### config.mk
export PLATFORM = asap7
export DESIGN_NAME = uart_loader
export DESIGN_NICKNAME = d
export VERILOG_FILES = /design/src/rtl/uart_loader_pkg.sv /design/src/rtl/uart_rx_byte.sv /design/src/rtl/uart_loader.sv
export SDC_FILE = /design/constraint.sdc
export NUM_CORES = 1
export LEC_CHECK = 0
export BUFFER_PORTS_ARGS = -buffer_cell BUFx2_ASAP7_75t_R
export CORE_AREA = 3 3 17.1 17.3
export CORNER = BC
export DETAILED_ROUTE_END_ITERATION = 10
export DIE_AREA = 0 0 20.1 20.3
export HOLD_SLACK_MARGIN = 10.0
export SETUP_SLACK_MARGIN = 40.0
export SLEW_MARGIN = 0
export SYNTH_ARGS = -nofsm -noshare
export SYNTH_HDL_FRONTEND = slang
export SYNTH_SLANG_ARGS = --single-unit
### constraint.sdc
# times in ps, capacitances in fF
create_clock -name clock -period 640 [get_ports clock]
set_clock_uncertainty 20 [all_clocks]
set_input_delay 96 -clock clock [delete_from_list [all_inputs] [get_ports clock]]
set_output_delay 96 -clock clock [all_outputs]
set_load 1 [all_outputs]
### src/rtl/uart_loader_pkg.sv
// Shared constants and state encodings for the UART program loader.
//   LOADER_START_BYTE    : frame header value
//   DEFAULT_CLKS_PER_BIT : 50 MHz / 115200 baud
//   loader_state_t       : loader FSM states (2-bit)
//   rx_state_t           : byte receiver states (2-bit)
package uart_loader_pkg;

  localparam logic [7:0] LOADER_START_BYTE    = 8'hA5;
  localparam int         DEFAULT_CLKS_PER_BIT = 434;

  typedef enum logic [1:0] {
    ST_IDLE = 2'd0,
    ST_LEN  = 2'd1,
    ST_DATA = 2'd2,
    ST_CSUM = 2'd3
  } loader_state_t;

  typedef enum logic [1:0] {
    RX_IDLE  = 2'd0,
    RX_START = 2'd1,
    RX_DATA  = 2'd2,
    RX_STOP  = 2'd3
  } rx_state_t;

endpackage

### src/rtl/uart_rx_byte.sv
// 8N1 UART byte receiver: 2-flop synchronizer, bit timer, bit counter and
// LSB-first shift register.
// Ports:
//   i_clk        : system clock
//   i_rst_n      : synchronous active-low reset
//   i_clear      : synchronous receiver reset (loader disabled)
//   i_rx         : asynchronous RX line, idle high
//   o_byte_out   : last received byte, valid with o_byte_valid
//   o_byte_valid : 1-cycle pulse, byte received with good stop bit
//   o_frame_err  : 1-cycle pulse, stop bit sampled low
module uart_rx_byte
  import uart_loader_pkg::*;
#(
  parameter int CLKS_PER_BIT = DEFAULT_CLKS_PER_BIT
) (
  input  logic       i_clk,
  input  logic       i_rst_n,
  input  logic       i_clear,
  input  logic       i_rx,
  output logic [7:0] o_byte_out,
  output logic       o_byte_valid,
  output logic       o_frame_err
);

  localparam int            CW        = $clog2(CLKS_PER_BIT);
  localparam logic [CW-1:0] LAST_TICK = CW'(CLKS_PER_BIT - 1);
  localparam logic [CW-1:0] HALF_TICK = CW'(CLKS_PER_BIT / 2 - 1);

  rx_state_t     r_state, w_state;
  logic          r_rx_s1, r_rx_s2, r_rx_d;
  logic [CW-1:0] r_tick, w_tick;
  logic [2:0]    r_bit, w_bit;
  logic [7:0]    r_shift, w_shift;
  logic          r_valid, w_valid;
  logic          r_ferr, w_ferr;

  always_comb begin
    w_state = r_state;
    w_tick  = r_tick + 1'b1;
    w_bit   = r_bit;
    w_shift = r_shift;
    w_valid = 1'b0;
    w_ferr  = 1'b0;
    case (r_state)
      RX_IDLE: begin
        w_tick = '0;
        // falling edge of the synchronized line
        if (r_rx_d && !r_rx_s2) w_state = RX_START;
      end
      RX_START: begin
        // mid start bit: a high line here was only a glitch
        if (r_tick == HALF_TICK) begin
          w_tick  = '0;
          w_bit   = '0;
          w_state = r_rx_s2 ? RX_IDLE : RX_DATA;
        end
      end
      RX_DATA: begin
        if (r_tick == LAST_TICK) begin
          w_tick  = '0;
          w_shift = {r_rx_s2, r_shift[7:1]};
          w_bit   = r_bit + 3'd1;
          if (r_bit == 3'd7) w_state = RX_STOP;
        end
      end
      RX_STOP: begin
        if (r_tick == LAST_TICK) begin
          w_tick  = '0;
          w_state = RX_IDLE;
          if (r_rx_s2) w_valid = 1'b1;
          else         w_ferr  = 1'b1;
        end
      end
      default: w_state = RX_IDLE;
    endcase
  end

  always_ff @(posedge i_clk) begin
    if (!i_rst_n || i_clear) begin
      r_state <= RX_IDLE;
      r_rx_s1 <= 1'b1;
      r_rx_s2 <= 1'b1;
      r_rx_d  <= 1'b1;
      r_tick  <= '0;
      r_bit   <= '0;
      r_shift <= '0;
      r_valid <= 1'b0;
      r_ferr  <= 1'b0;
    end else begin
      r_rx_s1 <= i_rx;
      r_rx_s2 <= r_rx_s1;
      r_rx_d  <= r_rx_s2;
      r_state <= w_state;
      r_tick  <= w_tick;
      r_bit   <= w_bit;
      r_shift <= w_shift;
      r_valid <= w_valid;
      r_ferr  <= w_ferr;
    end
  end

  assign o_byte_out   = r_shift;
  assign o_byte_valid = r_valid;
  assign o_frame_err  = r_ferr;

endmodule

### src/rtl/uart_loader.sv
// Serial program loader: receives frames {START_BYTE, LEN, DATA x LEN, CSUM}
// over UART and issues program-memory write strobes.
// Ports:
//   clock       : system clock
//   reset_N     : synchronous active-low reset
//   enable      : loader active; low forces IDLE and suppresses writes
//   rx          : asynchronous UART RX line, idle high
//   address_out : memory write address
//   data_out    : memory write data (holds between strobes)
//   wr_en_out   : 1-cycle write strobe
//   busy        : frame in progress
//   done        : last frame loaded with good checksum (sticky)
//   error       : last frame failed, checksum or framing (sticky)
module uart_loader
  import uart_loader_pkg::*;
#(
  parameter int         CLKS_PER_BIT = DEFAULT_CLKS_PER_BIT,
  parameter logic [7:0] START_BYTE   = LOADER_START_BYTE
) (
  input  logic       clock,
  input  logic       reset_N,
  input  logic       enable,
  input  logic       rx,
  output logic [7:0] address_out,
  output logic [7:0] data_out,
  output logic       wr_en_out,
  output logic       busy,
  output logic       done,
  output logic       error
);

  logic [7:0] w_byte;
  logic       w_byte_valid;
  logic       w_frame_err;

  uart_rx_byte #(
    .CLKS_PER_BIT(CLKS_PER_BIT)
  ) u_rx (
    .i_clk       (clock),
    .i_rst_n     (reset_N),
    .i_clear     (!enable),
    .i_rx        (rx),
    .o_byte_out  (w_byte),
    .o_byte_valid(w_byte_valid),
    .o_frame_err (w_frame_err)
  );

  loader_state_t r_state, w_next_state;
  logic [7:0]    r_addr, w_addr;
  logic [7:0]    r_data, w_data;
  logic          r_wr_en, w_wr_en;
  logic          r_done, w_done;
  logic          r_error, w_error;
  logic [7:0]    r_csum, w_csum;
  // 9 bits so a length byte of 0 can stand for 256
  logic [8:0]    r_count, w_count;

  always_comb begin
    w_next_state = r_state;
    // address advances the cycle after each strobe
    w_addr  = r_wr_en ? r_addr + 8'd1 : r_addr;
    w_data  = r_data;
    w_wr_en = 1'b0;
    w_done  = r_done;
    w_error = r_error;
    w_csum  = r_csum;
    w_count = r_count;
    if (!enable) begin
      w_next_state = ST_IDLE;
    end else begin
      case (r_state)
        ST_IDLE: begin
          if (w_byte_valid && w_byte == START_BYTE) begin
            w_next_state = ST_LEN;
            w_done       = 1'b0;
            w_error      = 1'b0;
            w_csum       = '0;
            w_addr       = '0;
          end
        end
        ST_LEN: begin
          if (w_byte_valid) begin
            w_count      = (w_byte == 8'd0) ? 9'd256 : {1'b0, w_byte};
            w_next_state = ST_DATA;
          end
        end
        ST_DATA: begin
          if (w_byte_valid) begin
            w_wr_en = 1'b1;
            w_data  = w_byte;
            w_csum  = r_csum + w_byte;
            w_count = r_count - 9'd1;
            if (r_count == 9'd1) w_next_state = ST_CSUM;
          end
        end
        ST_CSUM: begin
          if (w_byte_valid) begin
            if (w_byte == r_csum) w_done  = 1'b1;
            else                  w_error = 1'b1;
            w_next_state = ST_IDLE;
          end
        end
        default: w_next_state = ST_IDLE;
      endcase
      // framing errors only matter inside a frame
      if (w_frame_err && r_state != ST_IDLE) begin
        w_error      = 1'b1;
        w_next_state = ST_IDLE;
        w_wr_en      = 1'b0;
      end
    end
  end

  always_ff @(posedge clock) begin
    if (!reset_N) begin
      r_state <= ST_IDLE;
      r_addr  <= '0;
      r_data  <= '0;
      r_wr_en <= 1'b0;
      r_done  <= 1'b0;
      r_error <= 1'b0;
      r_csum  <= '0;
      r_count <= '0;
    end else begin
      r_state <= w_next_state;
      r_addr  <= w_addr;
      r_data  <= w_data;
      r_wr_en <= w_wr_en;
      r_done  <= w_done;
      r_error <= w_error;
      r_csum  <= w_csum;
      r_count <= w_count;
    end
  end

  assign address_out = r_addr;
  assign data_out    = r_data;
  assign wr_en_out   = r_wr_en;
  assign busy        = (r_state != ST_IDLE);
  assign done        = r_done;
  assign error       = r_error;

endmodule

# --- After elaboration in Yosys (flattened, before gate mapping) ---
# Cells that the tools add are included.
totals:
  latch_bits: 0
  out_inout_bits: 20
  register_bits: 65
  ram_bits: 0
  wordCells: 123
  n_memories: 0
  mem_bits_ro: 0
op_classes:
  bitwise: 5
  reduce_logical: 29
  muxes: 41
  shifts: 0
  n_lt_le_gt_ge: 0
  eq_ne: 26
  add_sub_neg: 5
  n_div: 0
  mul: 0
op_table:
  columns: ["operator", "count"]
  rows:
  - ["8-bit two-way mux", 6]
  - ["9-bit two-way mux", 5]
  - ["9-bit one-hot mux with 3 select lines", 1]
  - ["2-bit two-way mux", 11]
  - ["5-bit AND reduction", 4]
  - ["9-bit one-hot mux with 2 select lines", 1]
  - ["2-bit by 1-bit inequality test with 1-bit output, second input constant", 8]
  - ["2-bit one-hot mux with 4 select lines", 2]
  - ["8-bit one-hot mux with 2 select lines", 1]
  - ["2-bit nonzero test", 5]
  - ["9-bit by 1-bit adder with 9-bit output, second input constant", 1]
  - ["9-bit by 1-bit == test with 1-bit output, second input constant", 1]
  - ["9-bit by 8-bit == test with 1-bit output, second input constant", 1]
  - ["9-bit == test, second input constant", 1]
  - ["1-bit two-way mux", 9]
  - ["9-bit by 1-bit subtractor with 9-bit output, second input constant", 1]
  - ["8-bit by 1-bit adder with 8-bit output, second input constant", 1]
  - ["8-bit adder", 1]
  - ["2-bit == test, second input constant", 4]
  - ["8-bit == test", 1]
  - ["8-bit == test, second input constant", 1]
  - ["8-bit zero test", 1]
  - ["4-bit AND reduction", 2]
  - ["3-bit two-way mux", 2]
  - ["19 further kinds", 35]

# --- Longest topological paths before layout ---
# Gate-level depths: netlist (run 1).
logic_depth:
  ltp_word: 5
  ltp_mapped: 9
  mapped_depth_nobuf: 8

# --- Cells and area by module ---
# Synthesis (run 1) repeated with hierarchy kept, for this count alone.
hier_totals:
  cells_unflattened: 433
  area_unflattened_um2: 54.398
modules_own_cells:
  columns: ["module", "instances", "seq_area_each_um2", "area_each_um2", "cells_each"]
  rows:
  - ["uart_loader", 1, 11.081, 36.508, 302]
  - ["uart_rx_byte", 1, 7.873, 17.890, 131]

# --- Worst setup path before layout (run 1) ---
# OpenSTA, ideal clock, no wires.
synth_path:
  path_kind: "input to register"
  startpoint: "input port enable"
  endpoint: "register r_data[5], in the netlist data_out[5]"
  path_stages: 7
  t_required_ps: 604.8
  arrival_time_ps: 216.1
  n_path_buf: 3
  slack_ps: 388.7
  cell_sequence: "BUFx2 INVx1 OR3x1 BUFx3 BUFx2 NAND2x1 OA211x2"
synth_between:
  elab_chain_cells: 1
synth_lines:
  columns: ["element", "line_no", "rtl"]
  rows:
  - ["start, declared", "uart_loader.sv:22", "input logic enable,"]
  - ["3-bit AND reduction (no source line)", null, null]
  - ["end signal, assigned", "uart_loader.sv:127", "r_data <= w_data;"]
  - ["end, declared", "uart_loader.sv:50", "logic [7:0] r_data, w_data;"]
# No other way between the ends.
# A chain may end at the register's enable or synchronous reset.

# --- Worst setup path after layout (run 1) ---
layout_path:
  startpoint: "register r_state[1]"
  endpoint: "register r_csum[3]"
layout_between:
  elab_chain_cells: 3
layout_lines:
  columns: ["element", "line_no", "rtl"]
  rows:
  - ["start, declared", "uart_loader.sv:48", "loader_state_t r_state, w_next_state;"]
  - ["start signal, assigned", "uart_loader.sv:125", "r_state <= w_next_state;"]
  - ["2-bit == test / 2-bit zero test (equally long branches)", "uart_loader.sv:71", "case (r_state)"]
  - ["2-bit by 1-bit inequality test with 1-bit output (no source line) (tied with other cells)", null, null]
  - ["4-bit AND reduction (no source line)", null, null]
  - ["end signal, assigned", "uart_loader.sv:131", "r_csum <= w_csum;"]
  - ["end, declared", "uart_loader.sv:54", "logic [7:0] r_csum, w_csum;"]
# Parallel ways exist; a longest one is shown, timed or not.

==> results of run 1 <==
==> metal layers <==
layer / up-vias / share of wire, % / GRT usage, %
M7: - / 0 / 0
M6: 0 / 0 / 0
M5: 0 / 3.4 / 1.21
M4: 29 / 6.3 / 1.22
M3: 126 / 47 / 5.60
M2: 1924 / 43 / 6.51
M1: 1429 / - / -
==> cells in the mapped netlist <==
cell type,number,area (um2)
DFFHQNx1,65,19.0
INVx1,56,2.45
NAND2x1,35,3.06
AND3x1,32,2.80
OA211x2,29,3.38
OA21x2,20,2.04
AND2x2,17,1.49
AND4x1,17,1.74
BUFx2,17,1.24
NOR2x1,17,1.49
OR3x1,17,1.49
AO21x1,14,1.22
OR2x2,13,1.14
XNOR2x2,11,1.76
AND5x1,8,0.933
OAI21x1,8,0.933
AOI21x1,6,0.700
MAJx2,6,0.787
OR4x1,4,0.408
XOR2x2,4,0.642
AO32x1,3,0.350
BUFx3,3,0.262
BUFx6f,3,0.437
AO221x1,1,0.146
AO22x1,1,0.131
AOI22x1,1,0.146
FAx1,1,0.204
NOR3x1,1,0.160
OA222x2,1,0.175
XNOR2x1,1,0.175
==> power by group through the flow <==
stage,Clock (mW),Sequential [mW],Combinational [mW]
2_1_floorplan,0,0.158,0.00431
3_3_place_gp,0,0.159,0.00474
3_5_place_dp,0,0.159,0.00476
4_1_cts,0.168,0.153,0.00488
5_1_grt,0.172,0.153,0.00508
6_report,0.166,0.153,0.00482
==> state kept, by name, indices dropped and copies added, names as in the netlist, 2 cells and up <==
| register | flops |
|---|---|
| address_out | 8 |
| data_out | 8 |
| r_count | 9 |
| r_csum | 8 |
| r_state | 2 |
| u_rx.o_byte_out | 8 |
| u_rx.r_bit | 3 |
| u_rx.r_state | 2 |
| u_rx.r_tick | 9 |
==> path summary, 6_finish.rpt <==
check                     start            end  slack [ps]  cells after the start
hold reg to reg   u_rx.r_bit[2]  u_rx.r_bit[2]          16                      1
setup reg to reg     r_state[1]      r_csum[3]         359                      6
hold / removal    u_rx.r_bit[2]  u_rx.r_bit[2]          16                      1
setup / recovery     r_state[1]      r_csum[3]         359                      6
==> layout make-up <==
cell class	count	area share, %
multi-input cells	268	48.9
clock buffers	14	4.22
well taps	104	5.39
clock inverters	2	0.389
inverters	56	4.35
flip-flops and latches	65	33.7
repair buffers	24	3.11
==> stage by stage <==
| stage | cell area, um2 | setup WS (ps) | hold WS, ps |
|---|---|---|---|
| 2_1_floorplan | 50.8 | 389 | 10.4 |
| 3_3_place_gp | 53.6 | 359 | 11.0 |
| 3_5_place_dp | 53.6 | 356 | 11.0 |
| 4_1_cts | 56.3 | 358 | 16.0 |
| 5_1_grt | 56.3 | 349 | 17.9 |
| 6_report | 56.3 | 359 | 15.9 |
==> what timing repair did <==
action / CTS / global route
resized for setup: 0 / 0
endpoints found under the hold margin: 1 / 0
hold buffers: 1 / 0
==> logic make-up (layout without fill, tap and decap cells) <==
logic type	Yosys count	after routing	share of synthesized area, %
AO/OA/AOI/OAI	84	84	18.2
XOR/XNOR	16	16	5.08
adder cells (fa/ha/maj)	7	7	1.95
buffers and inverters	79	96	8.63
flip-flops	65	65	37.3
AND/OR/NAND/NOR	161	161	28.9
==> worst max-delay path: cells and delay by family (launching register included) <==
kind / cells / cell delay [ps]
compound gates: 2 / 51
flops: 1 / 55
simple gates: 3 / 124
buf+inv: 1 / 22
==> results_dict.tcl, run 1 <==
set metrics [dict create \
    status "finished clean" \
    rsz0062_at_grt "no" \
    critical_path_class "reg -> reg" \
    final_common_cell "DFFHQNx1" \
    cts.clk_slew.worst_paths_ps 21 \
    routabilityCongestion 0.531 \
    drc 0 \
    stdcell_count 533 \
    utilization_pct 28.6 \
    cts-root-buf "BUFx4" \
    wl_per_cell_um 1.86 \
    p_total_mw 0.324 \
    post-place-cells 516 \
    synth_area_um2 50.8 \
    tightest_slew_ps 121 \
    start_util_pct 25.8 \
    ir_drop_uv 1310 \
    p_leak_nw 38.0 \
    synth_nets 417 \
    ys_ff_latch 65 \
    fmax_ghz 3.56 \
    grt-ovfl-total 0 \
    m4_length_um 62 \
    power_density_mw_per_mm2 5750 \
    critical_path.max_fanout 19 \
    hold_class "reg -> reg" \
    clk_latency_ps 49 \
    grt_pass1_vias 3289 \
    vias 3508 \
    worst-endpoint-arrival_ps 308 \
    path_cells "INVx1, NAND2x1, OR3x1, OA21x2, NOR2x1, OA21x2" \
    fp.dieW_um 20.1 \
    dieArea_um2 408 \
    dp_hpwl_um 726 \
    nNetsFinal 429 \
    critPathSlowestCell "OR3x1" \
    crit_path_frequent_cell "OA21x2" \
    maxCapViolations 0 \
    relSlewSlack_pct 62.2 \
    seq_area_um2 19.0 \
    area.growth.synth_to_final_pct 10.7 \
    drive_above_1_share_pct 32.9 \
    numCtsBuffers 9 \
    rows 52 \
    start_kind "flip-flop" \
    multi_input_area_um2 27.5 \
    dr_wl_m3_um 463 \
    synth_cell_types 30 \
    vias_per_cell 6.58 \
    io_pins 24 \
    swShare_pct 20.9 \
    clockPowerShare_pct 51.3 \
    cts_tree "done" \
    hold_viol_final 0 \
    dr.pass1.iters 6 \
    dieHeight_um 20.3 \
    drt_wl_total_um 991 \
    pwr-share-comb_pct 1.5 \
    seqPwrFrac_pct 47.2 \
    crit_path_end_kind "flip-flop" \
    fillerInstances 884 \
    m2_length_um 431 \
    cts_sinks 65 \
    fin_crit_ps 281 \
    ant_nets 0 \
    slew_violations 0 \
    synth-seq-area-share_pct 37.3 \
    finalCritPeriodShare_pct 43.9 \
    synth_warnings 1 \
    ctsHtreeMaxLevel 3 \
    final_cell_mix "65 x DFFHQNx1, 56 x INVx1, 35 x NAND2x1" \
    grt_max_degree 32 \
    drt_iter0_drc 75 \
    synth.avg_cell_area_um2 0.123 \
    p_int_mw 0.256 \
    synthCells 412 \
    coreArea_um2 197 \
    tns_ps 0 \
    max_stage_delay_ps 66 \
    grt_pass1_wl_mm 1.59 \
    clk_path_buf_depth 2 \
    p_sw_mw 0.0676 \
    port_buffers 23 \
    setup_viol 0 \
    cts_post_setup_buffers_inserted 0 \
    diodes 0 \
    grtUsageTotal_pct 2.98 \
    worst_ep_required_time_ps 667 \
]
Power figures use the tool's default switching activity.
==> run 2, diff against run 1 <==
- clock period: 640 -> 260 ps (I/O delays scaled with it)
==> run 2 against run 1 <==
Net effect:
- worst hold slack worse by 4.9 ps
- routed wire length rose by 3.1%
- setup slack worse by 330 ps
- flip-flop and latch count did not move
- cell count up 5.4%
- power increased by 120%
- design area up 3.8%
- critical path depth rose by 2
- count of clock-buffer cells in the layout shrank 1
==> results_dict.tcl, run 2 (synthesized netlist as in run 1, its figures left out) <==
set metrics [dict create \
    status "finished clean" \
    dr.pass1.iters 4 \
    start_util_pct 25.8 \
    tns_ps 0 \
    rows 52 \
    post-place-cells 528 \
    relSlewSlack_pct 81.5 \
    grt_max_degree 29 \
    crit_path_end_kind "flip-flop" \
    grt_pass1_vias 3401 \
    port_buffers 23 \
    critical_path_class "reg -> reg" \
    fin_crit_ps 232 \
    tightest_slew_ps 59.1 \
    hold_viol_final 0 \
    routabilityCongestion 0.542 \
    pwr-share-comb_pct 2.0 \
    p_sw_mw 0.156 \
    critical_path.max_fanout 3 \
    grtUsageTotal_pct 3.05 \
    ctsHtreeMaxLevel 3 \
    final_common_cell "DFFHQNx1" \
    vias_per_cell 6.48 \
    finalCritPeriodShare_pct 89.0 \
    design_area_um2 58.4 \
    worst_ep_required_time_ps 279 \
    vias 3642 \
    coreArea_um2 197 \
    dr_wl_m3_um 477 \
    cts_sinks 65 \
    dp_hpwl_um 734 \
    drc 0 \
    m2_length_um 454 \
    wl_per_cell_um 1.82 \
    slew_violations 0 \
    grt_pass1_wl_mm 1.65 \
    grt-ovfl-total 0 \
    rrSetupSlack_ps 28 \
    power_density_mw_per_mm2 12200 \
    clk_latency_ps 47 \
    clk_path_buf_depth 2 \
    clockPowerShare_pct 45.4 \
    max_stage_delay_ps 46 \
    cts_tree "done" \
    seqPwrFrac_pct 52.6 \
    io_pins 24 \
    rsz0062_at_grt "yes" \
    area.growth.synth_to_final_pct 14.9 \
    fillerInstances 896 \
    numCtsBuffers 9 \
    nNetsFinal 458 \
    dpl_cell_area_um2 54.7 \
    path_cells "NOR2x2, FAx1, MAJx2, MAJx2, MAJx2, OA21x2, AND5x1, OR4x1" \
    dieArea_um2 408 \
    reg_top3 "r_count (9), u_rx.r_tick (9)" \
    fmax_ghz 4.32 \
    ir_drop_uv 4200 \
    cts-root-buf "BUFx4" \
    maxCapViolations 0 \
    crit_path_frequent_cell "MAJx2" \
    swShare_pct 21.7 \
    worst-endpoint-arrival_ps 251 \
    drive_above_1_share_pct 39.5 \
    diodes 0 \
    ant_nets 0 \
    fp.dieW_um 20.1 \
    cts.clk_slew.worst_paths_ps 17 \
    setup_viol 0 \
    worst_slack_ps 28.5 \
    m4_length_um 60 \
    pre_cts_ws_ps 23.8 \
    hold_class "reg -> reg" \
    drt_wl_total_mm 1.02 \
    critPathSlowestCell "DFFHQNx1" \
    dieHeight_um 20.3 \
    stdcell_count 562 \
    p_leak_nw 41.7 \
    start_kind "flip-flop" \
    final_cell_mix "59 x DFFHQNx1, 54 x INVx1, 35 x NAND2x1" \
    p_int_mw 0.560 \
    drt_iter0_drc 97 \
]
run 2: cell count changes in the layout (fill, tap and decap cells not counted), moves of 2 or more:
cell | before | now
BUFx3 | 0 | 23
DFFHQNx1 | 65 | 59
INVx3 | 0 | 3
AND3x2 | 0 | 2
INVx2 | 0 | 2
INVx1 | 56 | 54
BUFx2 | 24 | 30
DFFHQNx2 | 0 | 6
AND3x1 | 32 | 30
run 2: worst max-delay path, delay by kind of cell, from the launching register on:
family	cells	cell delay [ps]
fa+ha+maj	4	82
simple gates	3	56
flops	1	46
compound gates	1	19
run 2: area by class of cell:
class                      count  area [um2]  area share, %
timing repair buffer          53        4.27           7.31
sequential                    65        19.0           32.6
tap                          104        3.03           5.19
clock buffer                  13        1.78           3.05
multi-input combinational    268        27.6           47.2
clock inverter                 3       0.219          0.374
inverter                      56        2.48           4.24
run 2: repair_timing:
| item | 4_1_cts | 5_1_grt |
|---|---|---|
| endpoints found under the hold margin | 3 | 0 |
| hold buffers | 6 | 0 |
| pin swaps | 3 | 2 |
| endpoints found under the setup margin | 7 | 28 |
| setup buffers | 5 | 7 |
| resized for setup | 3 | 5 |
run 2: routing by layer:
metal,share of wire [%],global-route usage [%],up-vias
M4,5.9,0.886,27
M5,3.0,1.27,0
M6,0,0,0
M7,0,0,-
M2,44,6.90,1991
M1,-,-,1486
M3,47,5.79,138
run 2: power by group through the flow:
stage / sequential, mW / clock [mW] / combinational (mW)
6_report: 0.376 / 0.325 / 0.0141
5_1_grt: 0.376 / 0.342 / 0.0150
4_1_cts: 0.376 / 0.330 / 0.0143
3_5_place_dp: 0.390 / 0 / 0.0124
3_3_place_gp: 0.390 / 0 / 0.0123
2_1_floorplan: 0.390 / 0 / 0.0106
run 2: stage by stage:
stage | hold WS [ps] | total power [mW] | util [%]
after detailed placement | 11.1 | 0.403 | 27.8
after floorplan | 10.4 | 0.401 | -
after global routing | 12.1 | 0.733 | 29.6
after global placement | 11.1 | 0.403 | 27.8
final | 11.0 | 0.715 | 29.6
after CTS | 11.2 | 0.720 | 29.3
run 2: path summary, 6_finish.rpt:
path                           start      endpoint  depth (start not counted)
hold / removal          u_rx.r_rx_s1  u_rx.r_rx_s2                          1
setup reg to reg  u_rx.o_byte_out[0]     r_csum[6]                          8
hold reg to reg         u_rx.r_rx_s1  u_rx.r_rx_s2                          1
setup / recovery  u_rx.o_byte_out[0]     r_csum[6]                          8
==> run 3, diff against run 2 <==
- CORE_AREA: 3 3 17.1 17.3 -> 3 3 12.8 13
- DIE_AREA: 0 0 20.1 20.3 -> 0 0 15.8 16
- PLACE_DENSITY: unset -> 0.74
==> run 3 against run 2 <==
Net effect:
- power shrank 7.2%
- first-iteration DRC count is 32% lower
- utilization is 31 points higher
- cell count is 5.0% lower
- maximum frequency shrank 0.59%
- via count up 0.14%
- count of clock-buffer cells in the layout shrank 1
- clock power fell by 15%
- routed wire length down 8.7%
==> results_dict.tcl, run 3 (synthesized netlist as in run 1, its figures left out) <==
set metrics [dict create \
    grt_pass1_vias 3375 \
    rows 36 \
    ant_nets 0 \
    drive_above_1_share_pct 41.1 \
    hold_class "reg -> reg" \
    post-place-cells 495 \
    diodes 0 \
    hold_viol_final 0 \
    power_density_mw_per_mm2 11500 \
    crit_family "adder cells" \
    cts.clk_slew.worst_paths_ps 27 \
    dp_hpwl_um 667 \
    relSlewSlack_pct 80.4 \
    worst_slack_ps 27.1 \
    grt-ovfl-total 0 \
    coreArea_um2 95.0 \
    worst_ep_required_time_ps 279 \
    worstHoldEndpoint "u_rx.r_bit[2]" \
    r2r_cells 8 \
    fin_hold_ws_ps 16.3 \
    vias_per_cell 6.83 \
    drc 0 \
    routabilityCongestion 0.550 \
    tns_ps 0 \
    slew_violations 0 \
    drt_wl_total_um 933 \
    nNetsFinal 462 \
    setup_viol 0 \
    p_total_mw 0.664 \
    status "finished clean" \
    dieHeight_um 16 \
    p_leak_nw 41.8 \
    critical_path.max_fanout 3 \
    r2r_end "r_csum[6]" \
    rrSetupSlack_ps 27 \
    grt_max_degree 29 \
    stdcell_count 534 \
    fin_crit_ps 233 \
    holdPathStages 1 \
    start_util_pct 53.5 \
    cts-root-buf "BUFx2" \
    area.growth.synth_to_final_pct 13.3 \
    crit_path_end_kind "flip-flop" \
    crit_path_frequent_cell "MAJx2" \
    rsz0062_at_grt "yes" \
    cts_tree "done" \
    fp.dieW_um 15.8 \
    fmax_ghz 4.29 \
    critPathBufInv 0 \
    drt_iter0_drc 66 \
    finalCritPeriodShare_pct 89.6 \
    critPathSlowestCell "DFFHQNx1" \
    maxCapViolations 0 \
    dieArea_um2 253 \
    cts_sinks 65 \
    tightest_slew_ps 62.8 \
    vias 3647 \
    final_common_cell "DFFHQNx1" \
    start_kind "flip-flop" \
    grt_pass1_wl_mm 1.51 \
    port_buffers 23 \
    r2r_start "r_csum[0]" \
    ctsHtreeMaxLevel 3 \
    fillerInstances 516 \
    critical_path_class "reg -> reg" \
    min-delay-start "u_rx.r_bit[2]" \
    wl_per_cell_um 1.75 \
    clk_path_buf_depth 2 \
    dr.pass1.iters 4 \
    worst-endpoint-arrival_ps 251 \
    io_pins 24 \
    pre_cts_ws_ps 23.6 \
    final_cell_mix "57 x DFFHQNx1, 54 x INVx1, 40 x BUFx2" \
    numCtsBuffers 9 \
    clk_latency_ps 47 \
    grtUsageTotal_pct 4.44 \
    ir_drop_uv 4040 \
    reg_top3 "r_count (9), u_rx.r_tick (9)" \
    path_cells "NOR2x2, FAx1, MAJx2, MAJx2, MAJx2, OA21x2, AND5x1, OR4x1" \
    max_stage_delay_ps 48 \
]
## run 3: cell types whose count changed in the layout (fill, tap and decap cells not counted), sizes merged
cell and delta:
BUF +3, INV +1
## run 3: where the power goes
part / switching (mW) / internal, mW / total (mW)
Clock: 0.155 / 0.120 / 0.275
Sequential: 0.000371 / 0.374 / 0.375
Combinational: 0.00948 / 0.00523 / 0.0147
## run 3: cell type report
class	instances	area (um2)	area share, %
inverter	56	2.48	4.30
multi-input combinational	268	27.7	48.1
sequential	65	19.1	33.1
tap	72	2.10	3.65
clock inverter	4	0.394	0.684
clock buffer	12	1.24	2.15
timing repair buffer	57	4.62	8.03
## run 3: worst max-delay path by stage
stage,depth (start not counted),startpoint,to
global placement,8,r_csum[0],r_csum[6]
global route,8,r_csum[0],r_csum[6]
CTS,8,r_csum[0],r_csum[6]
floorplan,8,r_csum[0],r_csum[6]
finish,8,r_csum[0],r_csum[6]
detailed placement,8,r_csum[0],r_csum[6]
## run 3: what timing repair did
action	4_1_cts	5_1_grt
setup buffers	5	10
gates cloned	0	0
setup endpoints to repair	18	25
hold endpoints to repair	4	1
gates resized for setup	4	10
hold buffers	7	1
pin swaps	3	9
## run 3: worst reg2reg max path: cells and delay by family, from the launching register on
family / cells / stage delay (ps)
AND/OR/NAND/NOR: 3 / 56
AO/OA/AOI/OAI: 1 / 18
adder cells (fa/ha/maj): 4 / 82
flip-flops: 1 / 48
## run 3: per-stage QoR
step	util (%)	instance area (um2)
6_report	60.6	57.6
5_1_grt	60.6	57.6
4_1_cts	59.4	56.4
3_5_place_dp	56.6	53.8
3_3_place_gp	56.6	53.8
2_1_floorplan	-	50.9
## run 3: per-layer routing
layer	wire length (um)	GRT usage [%]	share of wire, %
M7	0	0	0
M6	0	0	0
M5	24	1.36	2.6
M4	82	1.78	8.8
M3	436	8.16	47
M2	390	10.3	42
